[config.mk]
export PLATFORM = asap7
export DESIGN_NAME = led_sequencer
export DESIGN_NICKNAME = d
export VERILOG_FILES = /design/src/rtl/led_sequencer_pkg.sv /design/src/rtl/led_sequencer_switch_debounce.sv /design/src/rtl/led_sequencer.sv
export SDC_FILE = /design/constraint.sdc
export NUM_CORES = 1
export LEC_CHECK = 0
export BUFFER_PORTS_ARGS = -buffer_cell BUFx2_ASAP7_75t_R
export CORE_MARGIN = 1.2
export CORE_UTILIZATION = 35
export CORNER = WC
export CTS_CLUSTER_SIZE = 25
export DETAILED_ROUTE_END_ITERATION = 6
export PLACE_DENSITY = 0.6
export SYNTH_ARGS = -nofsm -noshare
export SYNTH_HDL_FRONTEND = slang
export SYNTH_SLANG_ARGS = --single-unit
[constraint.sdc]
# times in ps, capacitances in fF
create_clock -name SYSTEMCLOCK -period 935 [get_ports SYSTEMCLOCK]
set_clock_uncertainty 10 [all_clocks]
set_input_delay 187 -clock SYSTEMCLOCK [delete_from_list [all_inputs] [get_ports SYSTEMCLOCK]]
set_output_delay 187 -clock SYSTEMCLOCK [all_outputs]
set_load 1 [all_outputs]
[src/rtl/led_sequencer_pkg.sv]
// Shared constants for the LED sequencer: switch mode encodings, FSM states
// and the pattern seeds loaded when a mode is entered.
package led_sequencer_pkg;

    localparam int PAT_W = 7;

    typedef enum logic [1:0] {
        MODE_OFF    = 2'b00,
        MODE_CHASE  = 2'b01,
        MODE_BOUNCE = 2'b10,
        MODE_COUNT  = 2'b11
    } mode_t;

    typedef enum logic {
        ST_LOAD = 1'b0,
        ST_RUN  = 1'b1
    } state_t;

    localparam logic [PAT_W-1:0] SEED_OFF    = 7'b0000000;
    localparam logic [PAT_W-1:0] SEED_CHASE  = 7'b0000001;
    localparam logic [PAT_W-1:0] SEED_BOUNCE = 7'b0000001;
    localparam logic [PAT_W-1:0] SEED_COUNT  = 7'b0000000;

    function automatic logic [PAT_W-1:0] seed_for(input mode_t mode);
        case (mode)
            MODE_CHASE:  seed_for = SEED_CHASE;
            MODE_BOUNCE: seed_for = SEED_BOUNCE;
            MODE_COUNT:  seed_for = SEED_COUNT;
            default:     seed_for = SEED_OFF;
        endcase
    endfunction

endpackage

[src/rtl/led_sequencer_switch_debounce.sv]
// One switch bit: two-flop synchronizer followed by a debouncer that accepts
// a new level only after DEBOUNCE_LEN consecutive differing cycles.
module switch_debounce #(
    parameter int DEBOUNCE_LEN = 50000
) (
    input  logic clk,
    input  logic rst,
    input  logic raw,
    output logic stable
);

    localparam int CNT_W = (DEBOUNCE_LEN > 2) ? $clog2(DEBOUNCE_LEN) : 1;
    localparam logic [CNT_W-1:0] CNT_LAST = CNT_W'(DEBOUNCE_LEN - 1);

    logic             sync_a;
    logic             sync_b;
    logic [CNT_W-1:0] cnt;

    always_ff @(posedge clk or posedge rst) begin
        if (rst) begin
            sync_a <= 1'b0;
            sync_b <= 1'b0;
            stable <= 1'b0;
            cnt    <= '0;
        end else begin
            sync_a <= raw;
            sync_b <= sync_a;
            // Any cycle that agrees with the accepted level restarts the run.
            if (sync_b == stable) begin
                cnt <= '0;
            end else if (cnt == CNT_LAST) begin
                stable <= sync_b;
                cnt    <= '0;
            end else begin
                cnt <= cnt + 1'b1;
            end
        end
    end

endmodule

[src/rtl/led_sequencer.sv]
// Switch-controlled 7-LED pattern generator: debounced mode/fast/pause inputs
// drive a LOAD/RUN FSM, a step tick counter and the pattern datapath.
module led_sequencer #(
    parameter int TICK_DIV     = 4000000,
    parameter int DEBOUNCE_LEN = 50000
) (
    input  logic       SYSTEMCLOCK,
    input  logic       RESET,
    input  logic [3:0] Switch_input,
    output logic [6:0] LED_output
);

    import led_sequencer_pkg::*;

    localparam int TICK_W = $clog2(TICK_DIV);
    localparam logic [TICK_W-1:0] LAST_SLOW = TICK_W'(TICK_DIV - 1);
    localparam logic [TICK_W-1:0] LAST_FAST = TICK_W'(TICK_DIV / 4 - 1);

    logic [3:0]        sw_deb;
    mode_t             deb_mode;
    logic              deb_fast;
    logic              deb_pause;

    state_t            state;
    mode_t             cur_mode;
    logic [PAT_W-1:0]  pattern;
    logic              dir_down;
    logic [TICK_W-1:0] tick;
    logic              fast_prev;

    logic [TICK_W-1:0] tick_last;
    logic              mode_change;
    logic              fast_change;
    logic [PAT_W-1:0]  next_pattern;
    logic              next_dir;

    for (genvar i = 0; i < 4; i++) begin : g_sw
        switch_debounce #(
            .DEBOUNCE_LEN(DEBOUNCE_LEN)
        ) u_deb (
            .clk   (SYSTEMCLOCK),
            .rst   (RESET),
            .raw   (Switch_input[i]),
            .stable(sw_deb[i])
        );
    end

    assign deb_mode    = mode_t'(sw_deb[1:0]);
    assign deb_fast    = sw_deb[2];
    assign deb_pause   = sw_deb[3];
    assign tick_last   = deb_fast ? LAST_FAST : LAST_SLOW;
    assign mode_change = (deb_mode != cur_mode);
    assign fast_change = (deb_fast != fast_prev);
    assign LED_output  = pattern;

    always_comb begin
        next_pattern = pattern;
        next_dir     = dir_down;
        case (cur_mode)
            MODE_CHASE: next_pattern = {pattern[PAT_W-2:0], pattern[PAT_W-1]};
            MODE_BOUNCE: begin
                // Reverse as soon as an endpoint is reached so it shows for one step.
                if (!dir_down) begin
                    next_pattern = pattern << 1;
                    if (next_pattern[PAT_W-1]) next_dir = 1'b1;
                end else begin
                    next_pattern = pattern >> 1;
                    if (next_pattern[0]) next_dir = 1'b0;
                end
            end
            MODE_COUNT: next_pattern = pattern + 1'b1;
            default:    next_pattern = SEED_OFF;
        endcase
    end

    always_ff @(posedge SYSTEMCLOCK or posedge RESET) begin
        if (RESET) begin
            state     <= ST_LOAD;
            cur_mode  <= MODE_OFF;
            pattern   <= '0;
            dir_down  <= 1'b0;
            tick      <= '0;
            fast_prev <= 1'b0;
        end else begin
            fast_prev <= deb_fast;
            case (state)
                ST_LOAD: begin
                    pattern  <= seed_for(deb_mode);
                    dir_down <= 1'b0;
                    tick     <= '0;
                    cur_mode <= deb_mode;
                    state    <= ST_RUN;
                end
                default: begin
                    // Priority: mode change, then speed change, then pause, then stepping.
                    if (mode_change) begin
                        state <= ST_LOAD;
                    end else if (fast_change) begin
                        tick <= '0;
                    end else if (!deb_pause) begin
                        if (tick == tick_last) begin
                            tick     <= '0;
                            pattern  <= next_pattern;
                            dir_down <= next_dir;
                        end else begin
                            tick <= tick + 1'b1;
                        end
                    end
                end
            endcase
        end
    end

endmodule
[asap7_excerpts/config.mk]
# Some lines of asap7/config.mk
# The design's config.mk overrides what is set with ?=.
export DONT_USE_CELLS          = *x1p*_ASAP7* *xp*_ASAP7*
export DONT_USE_CELLS          += SDF* ICG*
export MIN_ROUTING_LAYER       ?= M2
export MIN_CLK_ROUTING_LAYER   ?= M4
export MAX_ROUTING_LAYER       ?= M7
[asap7_excerpts/tech.lef]
# Some lines of asap7/lef/asap7_tech_1x_201209.lef
LAYER M2
  TYPE ROUTING ;
  DIRECTION HORIZONTAL ;
  WIDTH 0.018 ;
  PITCH 0.045 0.036 ;
END M2
LAYER M3
  TYPE ROUTING ;
  DIRECTION VERTICAL ;
  PITCH 0.036 ;
  WIDTH 0.018 ;
END M3
LAYER M4
  TYPE ROUTING ;
  DIRECTION HORIZONTAL ;
  PITCH 0.048 ;
  WIDTH 0.024 ;
END M4
LAYER M5
  TYPE ROUTING ;
  DIRECTION VERTICAL ;
  PITCH 0.048 ;
  WIDTH 0.024 ;
END M5
LAYER M6
  TYPE ROUTING ;
  DIRECTION HORIZONTAL ;
  PITCH 0.064 ;
  WIDTH 0.032 ;
END M6
LAYER M7
  TYPE ROUTING ;
  DIRECTION VERTICAL ;
  PITCH 0.064 ;
  WIDTH 0.032 ;
  TYPE ROUTING ;
  DIRECTION VERTICAL ;
END M7
# Some lines of asap7/lef/asap7sc7p5t_28_R_1x_220121a.lef
SITE asap7sc7p5t
  CLASS CORE ;
  SIZE 0.054 BY 0.270 ;
END asap7sc7p5t
[asap7_excerpts/setRC.tcl]
# Some lines of asap7/setRC.tcl
# Resistance in kohm and capacitance in fF, per um of wire. Final timing uses extracted values instead.
set_layer_rc -layer M2 -resistance 4.62311E-02 -capacitance 1.84542E-01
set_layer_rc -layer M3 -resistance 3.63251E-02 -capacitance 1.53955E-01
set_layer_rc -layer M4 -resistance 2.03083E-02 -capacitance 1.89434E-01
set_layer_rc -layer M5 -resistance 1.93005E-02 -capacitance 1.71593E-01
set_layer_rc -layer M6 -resistance 1.18619E-02 -capacitance 1.76146E-01
set_layer_rc -layer M7 -resistance 1.25311E-02 -capacitance 1.47030E-01
set_wire_rc -signal -resistance 3.23151E-02 -capacitance 1.73323E-01
set_wire_rc -clock -resistance 5.13971E-02 -capacitance 1.44549E-01
[asap7_excerpts/cells.lib]
/* Parts of the Liberty data used for synthesis and timing (excerpt, values as in the source). It
   holds, for a selection of cell families, the type with the most instances after synthesis of run
   1. Some cells of the worst setup path after synthesis of run 1 are included. Some of that path's
   arcs have their delay table, with only the index points near the path's slews and loads. Of an
   arc's conditions, only those that set its delay on the path are kept. Further tables are
   examples, with their first few index points only. Units and nominal conditions, the same in each
   file, are given once. Everything else is left out. */
/* asap7/lib/NLDM/asap7sc7p5t_INVBUF_RVT_SS_nldm_220122.lib.gz */
library (asap7sc7p5t_INVBUF_RVT_SS_nldm_211120) {
  delay_model : table_lookup;
  capacitive_load_unit (1,ff);
  leakage_power_unit : "1pW";
  time_unit : "1ps";
  voltage_unit : "1V";
  nom_temperature : 100;
  nom_voltage : 0.63;
  operating_conditions (PVT_0P63V_100C) {
    process : 1;
    temperature : 100;
    voltage : 0.63;
  }
  lu_table_template (delay_template_7x7_x1) {
    variable_1 : input_net_transition;
    variable_2 : total_output_net_capacitance;
  }
  cell (BUFx2_ASAP7_75t_R) {
    area : 0.0729;
    pin (Y) {
      direction : output;
      function : "A";
      max_capacitance : 92.16;
      timing () {
        related_pin : "A";
        timing_sense : positive_unate;
        timing_type : combinational;
        cell_rise (delay_template_7x7_x1) {
          index_1 ("10, 20");
          index_2 ("1.44, 2.88");
          values ( \
            "26.3042, 31.6256", \
            "29.897, 35.1704" \
          );
        }
      }
    }
    pin (A) {
      direction : input;
      capacitance : 0.5065;
    }
  }
  cell (INVx1_ASAP7_75t_R) {
    area : 0.04374;
    leakage_power () {
      value : 707.158;
    }
    pin (Y) {
      direction : output;
      function : "!A";
      max_capacitance : 46.08;
    }
    pin (A) {
      direction : input;
      capacitance : 0.578766;
    }
  }
}
/* asap7/lib/NLDM/asap7sc7p5t_OA_RVT_SS_nldm_211120.lib.gz */
library (asap7sc7p5t_OA_RVT_SS_nldm_211120) {
  lu_table_template (delay_template_7x7_x1) {
    variable_1 : input_net_transition;
    variable_2 : total_output_net_capacitance;
  }
  cell (OA211x2_ASAP7_75t_R) {
    area : 0.11664;
    pin (Y) {
      direction : output;
      function : "(A1 * B * C) + (A2 * B * C)";
      max_capacitance : 92.16;
      timing () {
        related_pin : "B";
        timing_sense : positive_unate;
        timing_type : combinational;
        when : "(A1 * !A2 * C)";
        cell_rise (delay_template_7x7_x1) {
          index_1 ("10, 20, 40");
          index_2 ("1.44, 2.88");
          values ( \
            "40.259, 46.7814", \
            "42.9015, 49.4173", \
            "48.0849, 54.5806" \
          );
        }
      }
    }
    pin (A1) {
      direction : input;
      capacitance : 0.452518;
    }
    pin (A2) {
      direction : input;
      capacitance : 0.481403;
    }
    pin (B) {
      direction : input;
      capacitance : 0.364942;
    }
    pin (C) {
      direction : input;
      capacitance : 0.375156;
    }
  }
}
/* asap7/lib/NLDM/asap7sc7p5t_SEQ_RVT_SS_nldm_220123.lib */
library (asap7sc7p5t_SEQ_RVT_SS_nldm_220123) {
  lu_table_template (delay_template_7x7) {
    variable_1 : input_net_transition;
    variable_2 : total_output_net_capacitance;
  }
  power_lut_template (passive_power_template_7x1) {
    variable_1 : input_transition_time;
  }
  cell (DFFASRHQNx1_ASAP7_75t_R) {
    area : 0.37908;
    leakage_power () {
      value : 4004.39;
    }
    pin (QN) {
      direction : output;
      function : "IQN";
      max_capacitance : 46.08;
      timing () {
        related_pin : "CLK";
        timing_sense : non_unate;
        timing_type : rising_edge;
        cell_fall (delay_template_7x7) {
          index_1 ("5, 10");
          index_2 ("1.44, 2.88, 5.76");
          values ( \
            "89.6984, 103.894, 124.444", \
            "91.5516, 105.75, 126.286" \
          );
        }
      }
    }
    pin (CLK) {
      direction : input;
      capacitance : 0.433982;
      internal_power () {
        when : "(!D * !RESETN * !SETN * !QN)";
        rise_power (passive_power_template_7x1) {
          index_1 ("5, 10, 20");
          values ( \
            "0.212268, 0.210696, 0.208206" \
          );
        }
      }
    }
    pin (D) {
      direction : input;
      capacitance : 0.527811;
    }
    pin (RESETN) {
      direction : input;
      capacitance : 0.704025;
    }
    pin (SETN) {
      direction : input;
      capacitance : 1.02641;
    }
    ff (IQN,IQNN) {
      clear : "!SETN";
      clocked_on : "CLK";
      next_state : "!D";
      preset : "!RESETN";
    }
  }
}
/* asap7/lib/NLDM/asap7sc7p5t_SIMPLE_RVT_SS_nldm_211120.lib.gz */
library (asap7sc7p5t_SIMPLE_RVT_SS_nldm_211120) {
  lu_table_template (delay_template_7x7_x1) {
    variable_1 : input_net_transition;
    variable_2 : total_output_net_capacitance;
  }
  power_lut_template (power_template_7x7_x1) {
    variable_1 : input_transition_time;
    variable_2 : total_output_net_capacitance;
  }
  cell (AND3x1_ASAP7_75t_R) {
    area : 0.08748;
    leakage_power () {
      value : 1507.8;
    }
    pin (Y) {
      direction : output;
      function : "(A * B * C)";
      max_capacitance : 46.08;
      internal_power () {
        related_pin : "C";
        rise_power (power_template_7x7_x1) {
          index_1 ("5, 10");
          index_2 ("0.72, 1.44, 2.88");
          values ( \
            "0.080771, 0.0837725, 0.0868587", \
            "0.0788434, 0.0817782, 0.0848613" \
          );
        }
      }
    }
    pin (A) {
      direction : input;
      capacitance : 0.548668;
    }
    pin (B) {
      direction : input;
      capacitance : 0.511133;
    }
    pin (C) {
      direction : input;
      capacitance : 0.510343;
    }
  }
  cell (NAND2x1_ASAP7_75t_R) {
    area : 0.08748;
    leakage_power () {
      value : 1019.9;
    }
    pin (Y) {
      direction : output;
      function : "(!A) + (!B)";
      max_capacitance : 46.08;
    }
    pin (A) {
      direction : input;
      capacitance : 0.924899;
    }
    pin (B) {
      direction : input;
      capacitance : 0.924444;
    }
  }
  cell (OR3x1_ASAP7_75t_R) {
    area : 0.08748;
    pin (Y) {
      direction : output;
      function : "(A) + (B) + (C)";
      max_capacitance : 46.08;
      timing () {
        related_pin : "B";
        timing_sense : positive_unate;
        timing_type : combinational;
        cell_fall (delay_template_7x7_x1) {
          index_1 ("20, 40, 80");
          index_2 ("2.88, 5.76");
          values ( \
            "60.1678, 75.676", \
            "64.4964, 80.0209", \
            "72.5394, 88.192" \
          );
        }
      }
    }
    pin (A) {
      direction : input;
      capacitance : 0.549179;
    }
    pin (B) {
      direction : input;
      capacitance : 0.510903;
    }
    pin (C) {
      direction : input;
      capacitance : 0.511424;
    }
  }
  cell (OR4x1_ASAP7_75t_R) {
    area : 0.10206;
    pin (Y) {
      direction : output;
      function : "(A) + (B) + (C) + (D)";
      max_capacitance : 46.08;
      timing () {
        related_pin : "A";
        timing_sense : positive_unate;
        timing_type : combinational;
        cell_fall (delay_template_7x7_x1) {
          index_1 ("40, 80");
          index_2 ("2.88, 5.76, 11.52");
          values ( \
            "73.6193, 90.342, 119.919", \
            "83.9587, 100.724, 130.36" \
          );
        }
      }
    }
    pin (A) {
      direction : input;
      capacitance : 0.553988;
    }
    pin (B) {
      direction : input;
      capacitance : 0.50988;
    }
    pin (C) {
      direction : input;
      capacitance : 0.505853;
    }
    pin (D) {
      direction : input;
      capacitance : 0.524946;
    }
  }
}
== Use of the excerpt's cells after synthesis of run 1 ==
Cells by type
  DFFASRHQNx1: count 110, area of all instances 41.699 µm²
  AND3x1: count 52, area of all instances 4.549 µm²
  INVx1: count 52, area of all instances 2.274 µm²
  NAND2x1: count 49, area of all instances 4.287 µm²
  OR3x1: count 31, area of all instances 2.712 µm²
  OR4x1: count 27, area of all instances 2.756 µm²
  BUFx2: count 24, area of all instances 1.750 µm²
  OA211x2: count 22, area of all instances 2.566 µm²
  other types (27): count 234, area of all instances 27.265 µm²
  all cells: count 601, area of all instances 89.857 µm²

== Worst setup path after synthesis of run 1, arc by arc ==
OpenSTA, ideal clock, no wires.
Start of the path
  path type: flip-flop to flip-flop
  launch clock arrival: 0.0 ps
Arc by arc
  DFFASRHQNx1: timing arc CLK -> QN, edge in and out rise -> fall, input transition 0.0 ps, load capacitance 3.40 fF, cell delay 105.8 ps
  OR4x1: timing arc A -> Y, edge in and out fall -> fall, input transition 65.0 ps, load capacitance 3.88 fF, cell delay 85.9 ps
  OR5x1: timing arc E -> Y, edge in and out fall -> fall, input transition 54.1 ps, load capacitance 0.59 fF, cell delay 77.3 ps
  BUFx3: timing arc A -> Y, edge in and out fall -> fall, input transition 25.1 ps, load capacitance 6.27 fF, cell delay 41.8 ps
  OR3x1: timing arc B -> Y, edge in and out fall -> fall, input transition 28.1 ps, load capacitance 3.13 fF, cell delay 63.3 ps
  OAI21x1: timing arc A2 -> Y, edge in and out fall -> rise, input transition 42.8 ps, load capacitance 0.36 fF, cell delay 20.8 ps
  OA211x2: timing arc B -> Y, edge in and out rise -> rise, input transition 32.0 ps, load capacitance 0.51 fF, cell delay 41.8 ps
  BUFx2: timing arc A -> Y, edge in and out rise -> rise, input transition 16.4 ps, load capacitance 0.53 fF, cell delay 25.3 ps
At the end point
  arrival time: 461.9 ps
  required time: 891.7 ps
  setup slack: 429.9 ps

==> impl_summary.log, run 1 <==
[metrics] area of the die: 339 sq um
[metrics] standard-cell rows: 58
[metrics] clock transition at the registers of the reported paths: 47 ps
[metrics] ys flop type: DFFASRHQNx1_ASAP7_75t_R
[metrics] detailed-route DRC error count: 0
[metrics] highest ir drop seen on vdd: 0.591 mV
[metrics] clock period minus final worst setup slack: 617 ps
[metrics] Max stage delay cell, worst path: DFFASRHQNx1_ASAP7_75t_R
[metrics] post-synthesis instance area: 89.9 sq um
[metrics] Relative slew margins: 0.137
[metrics] fmax: 1.62 GHz
[metrics] ANT nets after route: 0
[metrics] startpoint of the worst register-to-register path: cur_mode[0]
[metrics] Congestion Overflow GR: 0
[metrics] number of max-cap violations: 0
[metrics] Worst-Margin Slew: around 280 ps
[metrics] worst setup path startpoint: cur_mode[0]
[metrics] required time worst endpoint: 994 ps
[metrics] Pre-antenna DRT Iters: 4
[metrics] CP startpoint kind: register
[metrics] clock tree from TritonCTS: built
[metrics] HPWL after detailed placement: 1000 um
[metrics] number of DRC markers after the initial detailed-route iteration: 175
[metrics] most used standard cell by instance count after synthesis: DFFASRHQNx1_ASAP7_75t_R
[metrics] cell leakage power: 931 nW
[metrics] CTS root buffer: BUFx4_ASAP7_75t_R
[metrics] total setup violations reported at the end of the flow: 0
[metrics] top cell types by occurrence after synthesis: DFFASRHQNx1_ASAP7_75t_R (110), AND3x1_ASAP7_75t_R (52), INVx1_ASAP7_75t_R (52)
[metrics] number of hold buffers added after cts: 0
[metrics] register area share after synthesis: 0.464
[metrics] net total in the final layout: between 600 and 700
[metrics] synthesized instance count: 601
[metrics] worst-case setup margin in the final layout: 318 ps
[metrics] count of different cell masters after synthesis: 35
[metrics] Final Hold Vio Count: 0
[metrics] average routed wire per standard cell: 1.80 um
[metrics] worst-case setup slack after placement: around 330 ps
[metrics] vias in the first global route: 5,261
[metrics] number of diodes: 0
[metrics] Clk Latency, worst-skew pair: 100 ps
[metrics] number of top-level pins: 13
[metrics] post-CTS setup buffers: 0
[metrics] final total negative setup slack: 0 ps
[metrics] floorplan core area: between 200 and 250 sq um
[metrics] status: finished, final reports clean
[metrics] cell taking the most area after synthesis: DFFASRHQNx1_ASAP7_75t_R
[metrics] Routed Wire Length: 1460 um
[metrics] effective utilization at floorplan: 0.360
[metrics] Vert. Die Dim: 18.4 um
[metrics] Critical Path AT: 676 ps
[metrics] maximum number of pins on one net before global-route repair: 76
[metrics] number of slew-limit violations in the final report: 0
[metrics] GRT Total Usage: 0.0528
[metrics] Setup crit end kind: register
[metrics] proportion of layout cells with a drive suffix above 1: 0.201
[metrics] kind of cell adding the most delay to the critical path: XOR/XNOR gates
[metrics] maximum clock path buffer count: 2
[metrics] Max H-tree Level: 3
[metrics] Post-CTS Resized: 0
[metrics] cell with the most instances on the worst path: XNOR2x2_ASAP7_75t_R
[metrics] width of the die: 18.4 um
[metrics] async set-reset flop share out of synthesis: 1.00
[metrics] highest net fanout along the worst path: 23
[metrics] fraction of post-synthesis cell area in the top cell type by area: 0.464
[metrics] biggest cell delay along the critical path: 162 ps
[metrics] worst min-delay path class: reg -> reg
[metrics] critical path class: reg -> reg
[metrics] wire length of the first global-routing pass: 2450 um
[metrics] Pwr Density: 1340 nW/um^2
[metrics] layout overhead on the synthesized area: 6.65%
[metrics] Avg Vias per Cell: 6.95
[metrics] flip-flop and latch count after synthesis: 110
[metrics] cell types with the largest area share after synthesis: DFFASRHQNx1_ASAP7_75t_R (46%), AND3x1_ASAP7_75t_R (5.1%), NAND2x1_ASAP7_75t_R (4.8%)
[metrics] number of buffers inserted during clock tree synthesis: 9
[metrics] RSZ-0062 raised after global routing: no
[metrics] portion of the clock cycle consumed by the worst path in the final layout: 0.660
[metrics] Placer Congestion: 0.541
[metrics] Mapped Avg Cell Area: 0.150 sq um
[metrics] total number of vias: ~5,600
[metrics] cell breakdown of the critical path: XNOR2x2, AO21x1, NAND2x1, XNOR2x2, OA21x2
[metrics] count of input and output buffers: 12
[metrics] count of synthesis-stage warnings from yosys: 1
[metrics] CTS Sinks: 110
[metrics] startpoint of the most critical hold path: g_sw[0].u_deb.sync_a
[metrics] total buffers and inverters traversed by the critical path: 0
## per-layer routing
layer | wire [um] | global-route usage
M7 | 0 | 0
M6 | 0 | 0
M5 | 15 | 0.00882
M4 | 83 | 0.0153
M3 | 743 | 0.108
M2 | 613 | 0.125
## area by class of cell
| type | count | area (sq um) |
|---|---|---|
| tap | 116 | 3.38 |
| timing repair buffer | 13 | 0.962 |
| sequential | 110 | 41.7 |
| clock inverter | 3 | 0.262 |
| tie | 110 | 4.81 |
| multi-input combinational | 392 | 41.2 |
| inverter | 52 | 2.32 |
| clock buffer | 11 | 1.17 |
| fill | 1149 | 154 |
## where the power goes
group / internal [mW] / switching [mW] / leakage [nW]
Combinational: 0.00251 / 0.00647 / 698
Sequential: 0.0644 / 0.00167 / 210
Clock: 0.0186 / 0.0343 / 23.3
## flip-flops by register name, indices dropped and copies added, names as in the netlist
signal / count
g_sw.u_deb.sync_a: 4
g_sw.u_deb.cnt: 64
cur_mode: 2
LED_output: 7
tick: 22
fast_prev: 1
state: 1
dir_down: 1
g_sw.u_deb.stable: 4
g_sw.u_deb.sync_b: 4
## logic make-up after synthesis
logic type	Yosys count	share of synthesized area
flops	110	0.464
other cells	1	0.000487
xor+xnor	29	0.0519
compound gates	105	0.141
buf+inv	98	0.0766
simple gates	258	0.266
## cells in the final DEF (no fill, tap or decap), types with 18 or more instances in the layout
master and count:
AND2x2_ASAP7_75t_R 20, NAND2x1_ASAP7_75t_R 49, AND3x1_ASAP7_75t_R 52, INVx1_ASAP7_75t_R 51, OR2x2_ASAP7_75t_R 18, OA211x2_ASAP7_75t_R 22, OR4x1_ASAP7_75t_R 27, AND4x1_ASAP7_75t_R 18
DFFASRHQNx1_ASAP7_75t_R 110, OR3x1_ASAP7_75t_R 31, NOR2x1_ASAP7_75t_R 28, OAI21x1_ASAP7_75t_R 33, TIEHIx1_ASAP7_75t_R 110
## metrics by stage
stage | hold slack [ps] | cells | utilization | total power [mW] | instance area [sq um]
2_1_floorplan | 57.2 | 710 | - | 0.0769 | 94.6
3_3_place_gp | 60.4 | 793 | 0.378 | 0.0779 | 94.4
3_5_place_dp | 61.0 | 793 | 0.378 | 0.0781 | 94.4
4_1_cts | 60.3 | 807 | 0.384 | 0.130 | 95.8
5_1_grt | 59.6 | 807 | 0.384 | 0.134 | 95.8
6_report | 59.5 | 807 | 0.384 | 0.129 | 95.8
## final timing paths
kind / depth (start not counted) / to / slack (ps)
hold reg to reg: 1 / g_sw[0].u_deb.sync_b / 60
min in group asynchronous: 2 / g_sw[0].u_deb.sync_a / 132
hold / removal: 1 / g_sw[0].u_deb.sync_b / 60
setup / recovery: 5 / tick[0] / 318
setup reg to reg: 5 / tick[0] / 318
max in group asynchronous: 3 / g_sw[3].u_deb.cnt[10] / 557
Power figures use the tool's default switching activity.
==> run 2, diff against run 1 <==
Settings changed: ABC_AREA from default to 1, PLACE_DENSITY 0.6 to 0.62.
Clock period 935 ps to 520 ps, I/O delays scaled along.
==> impl_summary.log, run 2 <==
[metrics] status: finished, final reports clean
[metrics] CP startpoint kind: register
[metrics] fraction of post-synthesis cell area in the top cell type by area: 0.439 (-0.0248)
[metrics] highest net fanout along the worst path: 12 (-48%)
[metrics] proportion of layout cells with a drive suffix above 1: 0.198 (-0.00333)
[metrics] Pwr Density: 2290 nW/um^2 (+70%)
[metrics] detailed-route DRC error count: 0 (unchanged)
[metrics] CTS root buffer: BUFx4_ASAP7_75t_R
[metrics] total number of vias: 5,961 (+6.2%)
[metrics] HPWL after detailed placement: 1120 um (+12%)
[metrics] standard-cell rows: 60 (+3.4%)
[metrics] Clock Power Share: 0.444 (+0.033)
[metrics] startpoint of the most critical hold path: Switch_input[3]
[metrics] effective utilization at floorplan: 0.357 (-0.00324)
[metrics] ANT nets after route: 0 (unchanged)
[metrics] cell types with the largest area share after synthesis: DFFASRHQNx1_ASAP7_75t_R (44%), NAND2x1_ASAP7_75t_R (7.2%), NOR2x1_ASAP7_75t_R (6.5%)
[metrics] Critical Path AT: 562 ps (-114 ps)
[metrics] switching part of the total: 0.364 (+0.0349)
[metrics] wire length of the first global-routing pass: 2570 um (+4.8%)
[metrics] Mapped Avg Cell Area: 0.140 sq um (-6.4%)
[metrics] vias in the first global route: 5,545 (+5.4%)
[metrics] count of synthesis-stage warnings from yosys: 1 (unchanged)
[metrics] worst r2r dst: tick[7]
[metrics] Fill cells: 1,351 (+18%)
[metrics] number of slew-limit violations in the final report: 0 (unchanged)
[metrics] Max stage delay cell, worst path: DFFASRHQNx1_ASAP7_75t_R
[metrics] layout overhead on the synthesized area: 12.7%
[metrics] critical path class: reg -> reg
[metrics] Internal: 0.155 mW (+81%)
[metrics] top cell types by occurrence after synthesis: DFFASRHQNx1_ASAP7_75t_R (110), INVx1_ASAP7_75t_R (98), NAND2x1_ASAP7_75t_R (78)
[metrics] portion of the clock cycle consumed by the worst path in the final layout: 0.951 (+0.291)
[metrics] cell leakage power: 1080 nW (+15%)
[metrics] worst min-delay path class: in -> reg
[metrics] register area share after synthesis: 0.439 (-0.0248)
[metrics] CTS Sinks: 110 (unchanged)
[metrics] most used standard cell by instance count after synthesis: DFFASRHQNx1_ASAP7_75t_R
[metrics] highest-count cells in the layout ignoring fill and taps: DFFASRHQNx1_ASAP7_75t_R (110), TIEHIx1_ASAP7_75t_R (110), INVx1_ASAP7_75t_R (97)
[metrics] maximum number of pins on one net before global-route repair: 60 (-21%)
[metrics] required time worst endpoint: 587 ps (-407 ps)
[metrics] Reg power frac: 0.478 (-0.036)
[metrics] Relative slew margins: 0.410 (+0.273)
[metrics] flip-flop and latch count after synthesis: 110 (unchanged)
[metrics] Avg Vias per Cell: 6.28 (-9.7%)
[metrics] ys flop type: DFFASRHQNx1_ASAP7_75t_R
[metrics] clock transition at the registers of the reported paths: 54 ps (+8 ps)
[metrics] Vert. Die Dim: 18.9 um (+2.4%)
[metrics] Reg2Reg Setup Slack: 26 ps (-293 ps)
[metrics] worst hold path depth: 2 (+1)
[metrics] highest ir drop seen on vdd: 1.43 mV (+140%)
[metrics] number of buffers inserted during clock tree synthesis: 9 (unchanged)
[metrics] GRT Total Usage: 0.0531 (+0.000220)
[metrics] Final Hold Vio Count: 0 (unchanged)
[metrics] startpoint of the worst register-to-register path: g_sw[2].u_deb.stable
[metrics] RSZ-0062 raised after global routing: no
[metrics] post-synthesis instance area: 94.9 sq um (+5.6%)
[metrics] count of different cell masters after synthesis: 36 (+2.9%)
[metrics] Setup crit end kind: register
[metrics] Pre-antenna DRT Iters: 3 (-1)
[metrics] total setup violations reported at the end of the flow: 0 (unchanged)
[metrics] fmax: 2.02 GHz (+25%)
[metrics] max reg flops: 64 (unchanged)
[metrics] maximum clock path buffer count: 2 (unchanged)
[metrics] combinational fraction of design power: 0.078 (+0.003)
[metrics] floorplan core area: 266 sq um (+6.6%)
[metrics] number of top-level pins: 13 (unchanged)
[metrics] number of diodes: 0 (unchanged)
[metrics] width of the die: 18.9 um (+2.4%)
[metrics] synthesized instance count: 678 (+13%)
[metrics] cell breakdown of the critical path: INVx4, NAND2x1, AOI22x1, NAND3x2, OAI21x1, NAND2x2, INVx2, NOR3x1
[metrics] worst-case setup margin in the final layout: 25.5 ps (-293 ps)
[metrics] worst min-delay path endpoint: g_sw[3].u_deb.sync_a
[metrics] net total in the final layout: 830 (+20%)
[metrics] Routed Wire Length: 1510 um (+3.5%)
[metrics] number of max-cap violations: 0 (unchanged)
[metrics] Max H-tree Level: 3 (unchanged)
[metrics] worst r2r path cells: 8 (+3)
[metrics] count of input and output buffers: 12 (unchanged)
[metrics] clock tree from TritonCTS: built
[metrics] post-CTS setup buffers: 0 (unchanged)
[metrics] biggest cell delay along the critical path: 152 ps (-10 ps)
[metrics] cell taking the most area after synthesis: DFFASRHQNx1_ASAP7_75t_R
[metrics] Post-CTS Resized: 0 (unchanged)
[metrics] number of DRC markers after the initial detailed-route iteration: 79 (-55%)
[metrics] clock period minus final worst setup slack: 494 ps (-122 ps)
[metrics] Clk Latency, worst-skew pair: 102 ps (+2 ps)
[metrics] Placer Congestion: 0.536 (-1.0%)
[metrics] switching power: 0.0892 mW (+110%)
[metrics] Most flops, register: g_sw.u_deb.cnt
[metrics] average routed wire per standard cell: 1.59 um (-12%)
[metrics] Worst-Margin Slew: 189 ps (-87.3 ps)
[metrics] final total negative setup slack: 0 ps (unchanged)
[metrics] area of the die: 356 sq um (+4.9%)
[metrics] worst-case setup slack after placement: 30.4 ps (-299 ps)
[metrics] Congestion Overflow GR: 0 (unchanged)
[metrics] async set-reset flop share out of synthesis: 1.00 (unchanged)
[metrics] Total Power: 0.245 mW (+90%)
-- run 2: changes by cell type in the layout (fill, tap and decap cells not counted), sizes merged, moves of 15 or more --
cell | before | now
AND2 | 20 | 35
OA211 | 22 | 0
OR4 | 27 | 9
OR3 | 32 | 8
INV | 55 | 108
BUF | 24 | 44
NAND2 | 49 | 84
NOR2 | 28 | 78
AOI21 | 3 | 26
-- run 2: final cells by class --
| class | instances | area (sq um) | area share |
|---|---|---|---|
| multi-input cells | 455 | 47.5 | 0.444 |
| flip-flops and latches | 110 | 41.7 | 0.390 |
| tie cells | 110 | 4.81 | 0.0450 |
| inverters | 104 | 4.72 | 0.0442 |
| well taps | 120 | 3.50 | 0.0327 |
| repair buffers | 34 | 2.57 | 0.0240 |
| clock inverters | 6 | 1.15 | 0.0108 |
| clock buffers | 10 | 0.991 | 0.00927 |
-- run 2: power by group through the flow --
stage	logic, mW	clock network [mW]	registers [mW]
floorplan	0.0153	0	0.121
global placement	0.0184	0	0.121
detailed placement	0.0185	0	0.121
CTS	0.0189	0.112	0.117
global route	0.0207	0.118	0.117
finish	0.0190	0.109	0.117
-- run 2: cells by family (layout without fill, tap and decap cells) --
kind of cell | count (synthesis) | count (layout) | synth area share
compound gates | 120 | 120 | 0.141
other cells | 1 | 110 | 0.000461
buf+inv | 112 | 154 | 0.0594
xor+xnor | 20 | 20 | 0.0342
flops | 110 | 110 | 0.439
simple gates | 315 | 315 | 0.326
-- run 2: repair_timing --
action,in CTS,in global routing
endpoints found under the setup margin,0,0
hold endpoints to repair,4,2
hold buffers,4,2
-- run 2: worst max-delay path: cells and delay by family (launching register included) --
| family | cells | cell delay [ps] |
|---|---|---|
| simple gates | 4 | 152 |
| flops | 1 | 152 |
| compound gates | 2 | 63 |
| buf+inv | 2 | 89 |
-- run 2: metal layers --
layer	GRT usage	vias to the layer above	routed length (um)
M7	0	-	0
M6	0	0	0
M5	0.0118	0	23
M4	0.0115	20	62
M3	0.108	138	757
M2	0.127	3442	663
M1	-	2361	-
-- run 2: worst max path at each step --
| stage | slack (ps) | start | endpoint | cells after the start |
|---|---|---|---|---|
| after floorplan | 86 | tick[1] | LED_output[0] | 8 |
| after global placement | 41 | g_sw[2].u_deb.stable | tick[8] | 8 |
| after detailed placement | 30 | g_sw[2].u_deb.stable | tick[7] | 8 |
| after CTS | 28 | g_sw[2].u_deb.stable | tick[7] | 8 |
| after global routing | 3 | g_sw[2].u_deb.stable | tick[7] | 8 |
| final | 26 | g_sw[2].u_deb.stable | tick[7] | 8 |
-- run 2: through the flow --
stage / cells / hold slack [ps] / cell area, sq um / util
finish: 949 / 10.7 / 107 / 0.402
global placement: 927 / 58.1 / 104 / 0.393
floorplan: 787 / 57.2 / 99.7 / -
global route: 949 / 0.806 / 107 / 0.402
CTS: 947 / 2.70 / 107 / 0.402
detailed placement: 927 / 57.9 / 104 / 0.393
==> run 3, diff against run 2 <==
Settings changed: PLACE_DENSITY 0.62 to 0.6, SETUP_SLACK_MARGIN from default to 50.0.
Clock period 520 ps to 560 ps, I/O delays scaled along.
==> impl_summary.log, run 3 (synthesis gave the netlist of run 2 again) <==
[metrics] number of max-cap violations: 0 (unchanged)
[metrics] required time worst endpoint: 621 ps (+34 ps)
[metrics] max reg flops: 64 (unchanged)
[metrics] portion of the clock cycle consumed by the worst path in the final layout: 0.864 (-0.0866)
[metrics] wire length of the first global-routing pass: 2530 um (-1.7%)
[metrics] critical path class: reg -> reg
[metrics] Fill cells: 1,351 (unchanged)
[metrics] Routed Wire Length: 1480 um (-1.9%)
[metrics] area of the multi-input gates: 47.5 sq um (unchanged)
[metrics] average routed wire per standard cell: 1.57 um (-1.2%)
[metrics] Most flops, register: g_sw.u_deb.cnt
[metrics] final core area utilization: 0.401 (-0.00104)
[metrics] CP startpoint kind: register
[metrics] clock transition at the registers of the reported paths: 53 ps (about the same)
[metrics] Placer Congestion: 0.524 (-2.2%)
[metrics] area of the die: 356 sq um (unchanged)
[metrics] maximum clock path buffer count: 2 (unchanged)
[metrics] RSZ-0062 raised after global routing: no
[metrics] Final Hold Vio Count: 0 (unchanged)
[metrics] Max H-tree Level: 3 (unchanged)
[metrics] detailed-route DRC error count: 0 (unchanged)
[metrics] number of buffers inserted during clock tree synthesis: 9 (unchanged)
[metrics] Clk Latency, worst-skew pair: 101 ps (about the same)
[metrics] Setup crit end kind: register
[metrics] HPWL after detailed placement: 1100 um (-2.0%)
[metrics] Congestion Overflow GR: 0 (unchanged)
[metrics] Max stage delay cell, worst path: DFFASRHQNx1_ASAP7_75t_R
[metrics] number of diodes: 0 (unchanged)
[metrics] highest net fanout along the worst path: 7 (-5)
[metrics] total buffers and inverters traversed by the critical path: 1 (-1)
[metrics] maximum number of pins on one net before global-route repair: 56 (-6.7%)
[metrics] clock tree from TritonCTS: built
[metrics] Relative slew margins: 0.492 (+0.0817)
[metrics] worst-case setup slack after placement: 61.3 ps (+30.9 ps)
[metrics] clock period minus final worst setup slack: 484 ps (-10.5 ps)
[metrics] Pwr Density: 2140 nW/um^2 (-6.6%)
[metrics] total setup violations reported at the end of the flow: 0 (unchanged)
[metrics] kind of cell adding the most delay to the critical path: simple AND/OR/NAND/NOR gates
[metrics] width of the die: 18.9 um (unchanged)
[metrics] Vert. Die Dim: 18.9 um (unchanged)
[metrics] count of input and output buffers: 12 (unchanged)
[metrics] Pre-antenna DRT Iters: 4 (+1)
[metrics] worst-case setup margin in the final layout: 76.0 ps (+50.5 ps)
[metrics] Worst-Margin Slew: 163 ps (-26.2 ps)
[metrics] CTS root buffer: BUFx4_ASAP7_75t_R
[metrics] floorplan core area: 266 sq um (unchanged)
[metrics] vias in the first global route: 5,449 (-1.7%)
[metrics] total area of sequential cells: 41.7 sq um (unchanged)
[metrics] highest ir drop seen on vdd: 1.23 mV (-14%)
[metrics] number of top-level pins: 13 (unchanged)
[metrics] GRT Total Usage: 0.0519 (-0.00114)
[metrics] standard-cell rows: 60 (unchanged)
[metrics] fmax: 2.07 GHz (+2.2%)
[metrics] biggest cell delay along the critical path: 119 ps (-33 ps)
[metrics] ANT nets after route: 0 (unchanged)
[metrics] minimum hold slack: 17.5 ps (+6.84 ps)
[metrics] Critical Path AT: 545 ps (-16 ps)
[metrics] layout overhead on the synthesized area: 12.4%
[metrics] effective utilization at floorplan: 0.357 (unchanged)
[metrics] total number of vias: 5,855 (-1.8%)
[metrics] status: finished, final reports clean
[metrics] number of DRC markers after the initial detailed-route iteration: 81 (+2.5%)
[metrics] number of slew-limit violations in the final report: 0 (unchanged)
[metrics] cell breakdown of the critical path: NOR2x2, NAND2x2, NOR2x2, NAND3x2, OAI21x1, NAND2x2, BUFx6f, AND3x2
[metrics] cell leakage power: 1070 nW (about the same)
[metrics] net total in the final layout: 824 (-0.72%)
[metrics] CTS Sinks: 110 (unchanged)
[metrics] worst min-delay path class: in -> reg
[metrics] highest-count cells in the layout ignoring fill and taps: DFFASRHQNx1_ASAP7_75t_R (110), TIEHIx1_ASAP7_75t_R (110), INVx1_ASAP7_75t_R (96)
[metrics] proportion of layout cells with a drive suffix above 1: 0.193 (-0.00463)
[metrics] final total negative setup slack: 0 ps (unchanged)
[metrics] Avg Vias per Cell: 6.21 (-1.2%)
-- run 3: worst paths after layout --
path,from,to,slack (ps),cells past startpoint
hold / removal,Switch_input[1],g_sw[1].u_deb.sync_a,18,2
hold reg to reg,g_sw[1].u_deb.sync_a,g_sw[1].u_deb.sync_b,59,1
min in group asynchronous,RESET,g_sw[2].u_deb.sync_a,28,2
setup reg to reg,tick[0],tick[4],76,8
setup / recovery,tick[0],tick[4],76,8
max in group asynchronous,RESET,g_sw[0].u_deb.cnt[4],354,3
-- run 3: where the power goes --
group	internal [mW]	leakage (nW)	switching [mW]	total [mW]
clock network	0.0348	31.4	0.0674	0.102
logic	0.00427	833	0.0120	0.0171
registers	0.107	210	0.00152	0.109
total	0.146	1070	0.0809	0.228
-- run 3: final cells by class --
| class | instances | area share |
|---|---|---|
| clock buffer | 10 | 0.0102 |
| clock inverter | 6 | 0.0104 |
| inverter | 104 | 0.0444 |
| multi-input combinational | 455 | 0.446 |
| sequential | 110 | 0.391 |
| tap | 120 | 0.0328 |
| tie | 110 | 0.0451 |
| timing repair buffer | 28 | 0.0208 |
-- run 3: routing by layer --
metal,wire length [um],global-route usage
M5,21,0.0105
M3,733,0.104
M7,0,0
M4,67,0.0131
M2,656,0.126
M6,0,0
-- run 3: through the flow --
step	cell area (sq um)	cells	power, mW
floorplan	99.7	787	0.127
global placement	104	918	0.129
detailed placement	104	918	0.129
CTS	106	938	0.232
global route	107	943	0.239
finish	107	943	0.228
-- run 3: repair_timing --
item	CTS	global route
hold buffers	4	0
setup endpoints to repair	0	8
setup buffers	0	5
hold endpoints to repair	4	0
gates resized for setup	0	1
